<file path="src/rtl/dmem_arb_pkg.sv">
// dmem_arb_pkg -- shared definitions for the data-memory arbiter.
// Contents: FSM state encodings, requester identifiers and the width of
// the read-latency down-counter (wide enough for latencies 1..8).
package dmem_arb_pkg;

  // FSM state encodings
  localparam logic [1:0] S_IDLE  = 2'd0;
  localparam logic [1:0] S_ISSUE = 2'd1;
  localparam logic [1:0] S_WAIT  = 2'd2;
  localparam logic [1:0] S_RESP  = 2'd3;

  typedef logic [1:0] arb_state_t;

  // Requester identifiers, also the encoding of the owner output
  localparam logic OWNER_CORE = 1'b0;
  localparam logic OWNER_DBG  = 1'b1;

  // Latency counter width
  localparam int CNT_W = 4;

endpackage

</file>
<file path="src/rtl/dmem_arb_grant.sv">
// dmem_arb_grant -- winner selection between the core and debug requesters.
// Macro: DMEM_ARB_RR_EN selects round-robin (requester not granted last wins
// on contention); without it the core has fixed priority over debug.
// Ports:
//   c_req, d_req : requests from core / debug
//   last_grant   : identity of the requester granted most recently
//   any_req      : at least one request present
//   winner       : selected requester (OWNER_CORE / OWNER_DBG)
module dmem_arb_grant
  import dmem_arb_pkg::*;
(
  input  logic c_req,
  input  logic d_req,
  input  logic last_grant,
  output logic any_req,
  output logic winner
);

`ifdef DMEM_ARB_RR_EN
  // Round-robin: contention goes to whoever was not served last
  always_comb begin
    any_req = c_req | d_req;
    if (c_req && d_req) begin
      winner = ~last_grant;
    end else if (d_req) begin
      winner = OWNER_DBG;
    end else begin
      winner = OWNER_CORE;
    end
  end
`else
  // The pointer is meaningless under fixed priority
  logic unused_last;
  assign unused_last = last_grant;

  // Fixed priority: debug only wins when the core is silent
  always_comb begin
    any_req = c_req | d_req;
    if (c_req) begin
      winner = OWNER_CORE;
    end else if (d_req) begin
      winner = OWNER_DBG;
    end else begin
      winner = OWNER_CORE;
    end
  end
`endif

endmodule

</file>
<file path="src/rtl/dmem_arbiter.sv">
// dmem_arbiter -- shares one single-port data memory between the core
// load/store path and the debug/loader port, one transaction at a time.
// Macro: DMEM_ARB_RR_EN enables round-robin arbitration (default: core
// has fixed priority and debug may be starved).
// Ports:
//   clk, rst                       : clock, synchronous active-high reset
//   c_* / d_* request side         : req, we, addr, wdata, be (held to gnt)
//   c_gnt, d_gnt                   : one-cycle pulse when issued to memory
//   c_rvalid/c_rdata, d_rvalid/... : read response to the owner only
//   m_req, m_we, m_addr, m_wdata, m_be : memory command, zero outside ISSUE
//   m_rdata                        : memory read data, MEM_LAT after issue
//   busy, owner                    : not idle / requester of current txn
module dmem_arbiter
  import dmem_arb_pkg::*;
#(
  parameter int ADDR_W  = 32,
  parameter int DATA_W  = 32,
  parameter int MEM_LAT = 1
) (
  input  logic              clk,
  input  logic              rst,
  input  logic              c_req,
  input  logic              c_we,
  input  logic [ADDR_W-1:0] c_addr,
  input  logic [DATA_W-1:0] c_wdata,
  input  logic [DATA_W/8-1:0] c_be,
  input  logic              d_req,
  input  logic              d_we,
  input  logic [ADDR_W-1:0] d_addr,
  input  logic [DATA_W-1:0] d_wdata,
  input  logic [DATA_W/8-1:0] d_be,
  output logic              c_gnt,
  output logic              c_rvalid,
  output logic [DATA_W-1:0] c_rdata,
  output logic              d_gnt,
  output logic              d_rvalid,
  output logic [DATA_W-1:0] d_rdata,
  output logic              m_req,
  output logic              m_we,
  output logic [ADDR_W-1:0] m_addr,
  output logic [DATA_W-1:0] m_wdata,
  output logic [DATA_W/8-1:0] m_be,
  input  logic [DATA_W-1:0] m_rdata,
  output logic              busy,
  output logic              owner
);

  arb_state_t       state;
  logic [CNT_W-1:0] cnt;
  logic             last_grant;
  logic             any_req;
  logic             winner;

  dmem_arb_grant u_grant (
    .c_req      (c_req),
    .d_req      (d_req),
    .last_grant (last_grant),
    .any_req    (any_req),
    .winner     (winner)
  );

`ifdef DMEM_ARB_RR_EN
  // Last-grant pointer; resetting to debug makes the core win first contention
  always_ff @(posedge clk) begin
    if (rst) begin
      last_grant <= OWNER_DBG;
    end else if (state == S_IDLE && any_req) begin
      last_grant <= winner;
    end else begin
      last_grant <= last_grant;
    end
  end
`else
  assign last_grant = OWNER_DBG;
`endif

  // FSM and registered datapath; the memory command registers double as the
  // latched transaction fields while in ISSUE and are zeroed everywhere else
  always_ff @(posedge clk) begin
    if (rst) begin
      state    <= S_IDLE;
      cnt      <= '0;
      owner    <= OWNER_CORE;
      busy     <= 1'b0;
      c_gnt    <= 1'b0;
      d_gnt    <= 1'b0;
      c_rvalid <= 1'b0;
      d_rvalid <= 1'b0;
      c_rdata  <= '0;
      d_rdata  <= '0;
      m_req    <= 1'b0;
      m_we     <= 1'b0;
      m_addr   <= '0;
      m_wdata  <= '0;
      m_be     <= '0;
    end else begin
      c_gnt    <= 1'b0;
      d_gnt    <= 1'b0;
      c_rvalid <= 1'b0;
      d_rvalid <= 1'b0;
      m_req    <= 1'b0;
      m_we     <= 1'b0;
      m_addr   <= '0;
      m_wdata  <= '0;
      m_be     <= '0;
      case (state)
        S_IDLE: begin
          if (any_req) begin
            state <= S_ISSUE;
            busy  <= 1'b1;
            owner <= winner;
            m_req <= 1'b1;
            // gnt is raised together with the command so it pulses in ISSUE
            if (winner == OWNER_DBG) begin
              d_gnt   <= 1'b1;
              m_we    <= d_we;
              m_addr  <= d_addr;
              m_wdata <= d_wdata;
              m_be    <= d_be;
            end else begin
              c_gnt   <= 1'b1;
              m_we    <= c_we;
              m_addr  <= c_addr;
              m_wdata <= c_wdata;
              m_be    <= c_be;
            end
          end else begin
            state <= S_IDLE;
            busy  <= 1'b0;
          end
        end
        S_ISSUE: begin
          if (m_we) begin
            state <= S_IDLE;
            busy  <= 1'b0;
          end else begin
            state <= S_WAIT;
            busy  <= 1'b1;
            cnt   <= CNT_W'(MEM_LAT);
          end
        end
        S_WAIT: begin
          busy <= 1'b1;
          if (cnt == CNT_W'(1)) begin
            state <= S_RESP;
            // Response registers are updated only for the owner
            if (owner == OWNER_DBG) begin
              d_rvalid <= 1'b1;
              d_rdata  <= m_rdata;
            end else begin
              c_rvalid <= 1'b1;
              c_rdata  <= m_rdata;
            end
          end else begin
            state <= S_WAIT;
            cnt   <= cnt - CNT_W'(1);
          end
        end
        S_RESP: begin
          state <= S_IDLE;
          busy  <= 1'b0;
        end
        default: begin
          state <= S_IDLE;
          busy  <= 1'b0;
        end
      endcase
    end
  end

endmodule

</file>
<file path="config.mk">
export PLATFORM = asap7
export DESIGN_NAME = dmem_arbiter
export DESIGN_NICKNAME = d
export VERILOG_FILES = /design/src/rtl/dmem_arb_pkg.sv /design/src/rtl/dmem_arb_grant.sv /design/src/rtl/dmem_arbiter.sv
export SDC_FILE = /design/constraint.sdc
export NUM_CORES = 1
export LEC_CHECK = 0
export BUFFER_PORTS_ARGS = -buffer_cell BUFx2_ASAP7_75t_R
export CORE_MARGIN = 1.2
export CORE_UTILIZATION = 49
export CORNER = TC
export CTS_BUF_LIST = BUFx16f_ASAP7_75t_R
export DETAILED_ROUTE_END_ITERATION = 7
export PLACE_DENSITY = 0.89
export SYNTH_ARGS = -nofsm -noshare
export SYNTH_HDL_FRONTEND = slang
export SYNTH_HIERARCHICAL = 1
export SYNTH_MINIMUM_KEEP_SIZE = 0
export SYNTH_SLANG_ARGS = --single-unit
</file>
<file path="constraint.sdc">
# times in ps, capacitances in fF
create_clock -name clk -period 294 [get_ports clk]
set_input_delay 29.4 -clock clk [delete_from_list [all_inputs] [get_ports clk]]
set_output_delay 29.4 -clock clk [all_outputs]
set_load 5 [all_outputs]
</file>
## Yosys cells after proc, flatten, opt, wreduce, memory -nomap -nowiden

Index checks and enable logic that the tools add are counted.

- Register bits after elaboration: 146
- Input bits: 174
- Memories kept: 0
- Latch bits: 0
- Word-level logic and storage cells: 57
- RAM bits: 0
- ROM bits: 0

- $lt $le $gt $ge: 0
- Eq/ne operators: 6
- $add $sub $neg: 1
- Muxes and demuxes: 20
- $mul: 0
- Bitwise logic cells: 6
- Shift-type cells: 0
- Reductions and logical operators: 9
- Div/mod/pow operators: 0

Operators with widths:

| cell | number |
|---|---|
| 32-bit two-way mux | 2 |
| 4-bit two-way mux | 3 |
| 1-bit two-way mux | 11 |
| 3-bit AND reduction | 3 |
| 2-bit case mux with 4 select lines | 1 |
| 4-bit case mux with 2 select lines | 1 |
| 3-bit OR reduction | 2 |
| 1-bit inverter | 5 |
| 2-bit equality test, second input constant | 2 |
| 4-bit by 1-bit equality test with 1-bit output, second input constant | 1 |
| 2-bit != test, second input constant | 2 |
| 1-bit case mux with 4 select lines | 1 |
| 4-bit by 1-bit subtractor with 4-bit output, second input constant | 1 |
| 2-bit by 1-bit equality test with 1-bit output, second input constant | 1 |
| 2-bit logical NOT | 1 |
| 2-bit two-way mux | 1 |
| 2-bit AND reduction | 1 |
| 2-bit nonzero test | 1 |
| 2-bit OR reduction | 1 |
| 1-bit OR | 1 |

## Depth between registers and ports, before layout

- Depth in word-level cells: 3
- Gate-level depth with buffers: 7

## Hierarchy

Netlist, hierarchy kept.

By module, submodules not included:

| module | seq. area each (um^2) | times used | cells each | area each (um^2) |
|---|---|---|---|---|
| dmem_arbiter | 42.574 | 1 | 717 | 88.909 |
| dmem_arb_grant | 0.000 | 1 | 3 | 0.379 |

## Worst setup path after synthesis

OpenSTA, ideal clock, no wires.

- Path kind: register to register
- Start: reg state[1]
- End: reg m_addr[0]
- Arrival time: 218.5 ps
- Slack: 58.6 ps
- Data required time: 277.2 ps
- Cell stages (with the launch flop): 7
- Library setup time: 16.8 ps
- Cell sequence: DFFHQNx1 INVx1 OR3x1 OR2x2 INVx3 BUFx3 AND2x2

- Word-level cells in the longest chain between the ends: 3

Ends and longest elaborated chain:

| item | RTL line | text |
|---|---|---|
| start: declaration | dmem_arbiter.sv:48 | `arb_state_t state;` |
| start signal: assignment | dmem_arbiter.sv:81 | `state <= S_IDLE;` |
| start signal: assignment | dmem_arbiter.sv:109 | `state <= S_ISSUE;` |
| start signal: assignment | dmem_arbiter.sv:128 | `state <= S_IDLE;` |
| 2-bit logical NOT | dmem_arbiter.sv:106 | `case (state)` |
| 1-bit inverter (no line) | n/a |  |
| 3-bit OR reduction (no line) | n/a |  |
| end signal: assignment | dmem_arbiter.sv:117 | `m_addr <= d_addr;` |
| end signal: assignment | dmem_arbiter.sv:123 | `m_addr <= c_addr;` |
| end: declaration | dmem_arbiter.sv:40 | `output logic [ADDR_W-1:0] m_addr,` |

No other way between the ends.
A chain may end at the register's enable or synchronous reset.

## Worst setup path in the final report

- Start: reg owner
- End: out owner

RTL lines:

| item | RTL line | text |
|---|---|---|
| start: declaration | dmem_arbiter.sv:45 | `output logic owner` |
| start signal: assignment | dmem_arbiter.sv:111 | `owner <= winner;` |

No word-level cell between the ends.

==> flow_summary.json <==
{
  "design_area_um2": 119,
  "netlist.area_leader.share": 0.477,
  "design.core.area_um2": 178,
  "fin_skew_ps": 5.47,
  "firstDrtPassIters": 4,
  "grt_overflow": 0,
  "yosysSeqAreaShare": 0.477,
  "grt_pass1_wl_um": 3320,
  "tns_ps": 0,
  "area_delta_synth_final_pct": 33.5,
  "period_minus_slack_ps": 279,
  "cts_buffer_depth": 2,
  "grt_max_degree": 72,
  "reg2regPathDepth": 4,
  "fin_cells": 1123,
  "placed_cell_area_um2": 112,
  "rows": 49,
  "power_frac_seq": 0.388,
  "yosysTopAreaCell": "DFFHQNx1",
  "async_flop_share": 0,
  "clock_latency_ps": 59,
  "num_io_pins": 314,
  "use_m2": 0.184,
  "crit_cells": 3,
  "path_max_fanout": 18,
  "final_cell_mix": "314 x BUFx2, 148 x INVx1, 146 x DFFHQNx1",
  "swShare": 0.251,
  "postRouteAntennaNets": 0,
  "wl_per_cell_um": 1.97,
  "pwr-share-comb": 0.168,
  "clk_pin_slew_worst_paths_ps": 12,
  "nets": 1188,
  "worstHoldStart": "m_rdata[21]",
  "avgSynthCellArea_um2": 0.124,
  "cp.arrival_ps": 249,
  "cap_viol_max_count": 0,
  "die_w_um": 15.9,
  "start_util": 0.502,
  "critPathBufInv": 3,
  "ys_warn_count": 33,
  "io_buffer_count": 313,
  "min_path_type": "primary input to flip-flop",
  "final_common_cell": "BUFx2",
  "fp.dieH_um": 15.9,
  "grt_pass1_vias": 6751,
  "synth.cell_area_um2": 89.3,
  "rsz0062_at_grt": "no",
  "final_max_slew_viol_count": 0,
  "crit_chain": "INVx2, BUFx6f, BUFx2",
  "grt-busiest-layer": "M3",
  "worst_slew_pin_slew_ps": 125,
  "via_per_inst": 6.31,
  "p_per_area_nw_per_um2": 14200,
  "use_m3": 0.186,
  "finalPower_w": 0.00170,
  "grt_use_m4": 0.112,
  "root_buffer": "BUFx16f",
  "crit_path_top_delay_cell": "DFFHQNx1",
  "fmax_mhz": 3590,
  "cts_tree": "done",
  "holdPathStages": 2,
  "cts_hold_buf": 1,
  "p_int_w": 0.00127,
  "end_kind": "output port",
  "worst-setup-path-type": "flip-flop to output port",
  "synth_area_leaders": "DFFHQNx1 48%, AND2x2 14%, AO21x1 13%, OA211x2 8.5%, INVx1 7.3%",
  "power_frac_clock": 0.444,
  "dp.cells": 1092,
  "ys_ff_latch": 146,
  "vias": 7084,
  "synthFlopType": "DFFHQNx1",
  "routed_wl_um": 2220,
  "cts_resized": 0,
  "leakage_nw": 124,
  "dp_hpwl_um": 1750,
  "syn_inst": 720,
  "cts.sinks": 146,
  "power.switching_w": 0.000425,
  "design.die.area_um2": 253,
  "worstPathRequired_ps": 265,
  "drive_gt1_frac": 0.559,
  "cts-htree-levels": 4,
  "crit_path_start_kind": "flip-flop",
  "cts_buffers": 17,
  "setup_viol": 0,
  "crit_family": "buffers and inverters",
  "postCtsSetupBuffers": 0,
  "finalCritPeriodShare": 0.947,
  "n_antenna_cell": 0,
  "rr_startpoint": "cnt[0]",
  "netlist-cell-type-count": 28,
  "startpoint": "owner",
  "irDropWorstVdd_v": 0.00544,
  "first_iter_violations": 164,
  "hold_viol_final": 0,
  "status": "complete, no violations",
  "drc": 0,
  "slew_headroom": 0.608,
  "place_congestion": 0.568,
  "grt_util_all_layers": 0.105,
  "cpPeakStageDelay_ps": 65,
  "finish.utilization": 0.670
}
[worst paths after layout]
| kind | endpoint | slack [ps] |
|---|---|---|
| min reg2reg | cnt[0] | 69 |
| max reg2reg | c_rdata[12] | 30 |
| min | d_rdata[21] | 5 |
| max | owner | 15 |
[routing by layer]
metal  wire [um]  share of wire  up-vias
M6             0              0        0
M4           505           0.23      138
M3           899           0.41      612
M5           142          0.064        0
M2           669           0.30     3482
M1             -              -     2852
M7             0              0        -
[power by group through the flow]
stage | registers, W | logic (W) | clock network, W
after floorplan | 0.000671 | 0.000200 | 0
after global placement | 0.000672 | 0.000283 | 0
after detailed placement | 0.000673 | 0.000285 | 0
after CTS | 0.000659 | 0.000286 | 0.000760
after global routing | 0.000659 | 0.000297 | 0.000778
final | 0.000658 | 0.000285 | 0.000755
[kinds of logic after synthesis]
| kind of cell | after synthesis | synth area share |
|---|---|---|
| AND/OR/NAND/NOR | 170 | 0.174 |
| flip-flops | 146 | 0.477 |
| AO/OA/AOI/OAI | 202 | 0.221 |
| buffers and inverters | 201 | 0.128 |
| other | 1 | 0.000490 |
[synthesized netlist by cell type, types with 2 or more instances]
library cell	number
NOR2x1	5
OR4x1	6
NAND2x2	2
AND2x2	142
INVx2	2
NAND2x1	3
BUFx6f	11
AND3x1	4
OR5x1	2
DFFHQNx1	146
BUFx2	32
OA211x2	65
BUFx3	6
INVx1	148
AO21x1	133
[registers in the layout, summed over array words and instances, names as in the netlist]
signal / cells
d_rdata: 32
state: 2
c_rdata: 32
m_addr: 32
d_rvalid: 1
c_rvalid: 1
m_we: 1
c_gnt: 1
cnt: 4
d_gnt: 1
m_req: 1
busy: 1
owner: 1
m_wdata: 32
m_be: 4
[metrics by stage]
| stage | hold slack, ps | worst slack (ps) |
|---|---|---|
| 6_report | 4.94 | 15.5 |
| 3_5_place_dp | 62.4 | 35.4 |
| 3_3_place_gp | 62.2 | 41.4 |
| 4_1_cts | 2.94 | 17.2 |
| 5_1_grt | 2.76 | 7.96 |
| 2_1_floorplan | 48.8 | 58.6 |
[final cells by class]
| class | count | area (um^2) |
|---|---|---|
| flip-flops and latches | 146 | 42.6 |
| clock inverters | 9 | 0.583 |
| well taps | 98 | 2.86 |
| repair buffers | 326 | 24.5 |
| fillers | 881 | 58.7 |
| clock buffers | 21 | 6.74 |
| multi-input cells | 372 | 35.3 |
| inverters | 151 | 6.68 |
(Power assumes the default switching activity.)
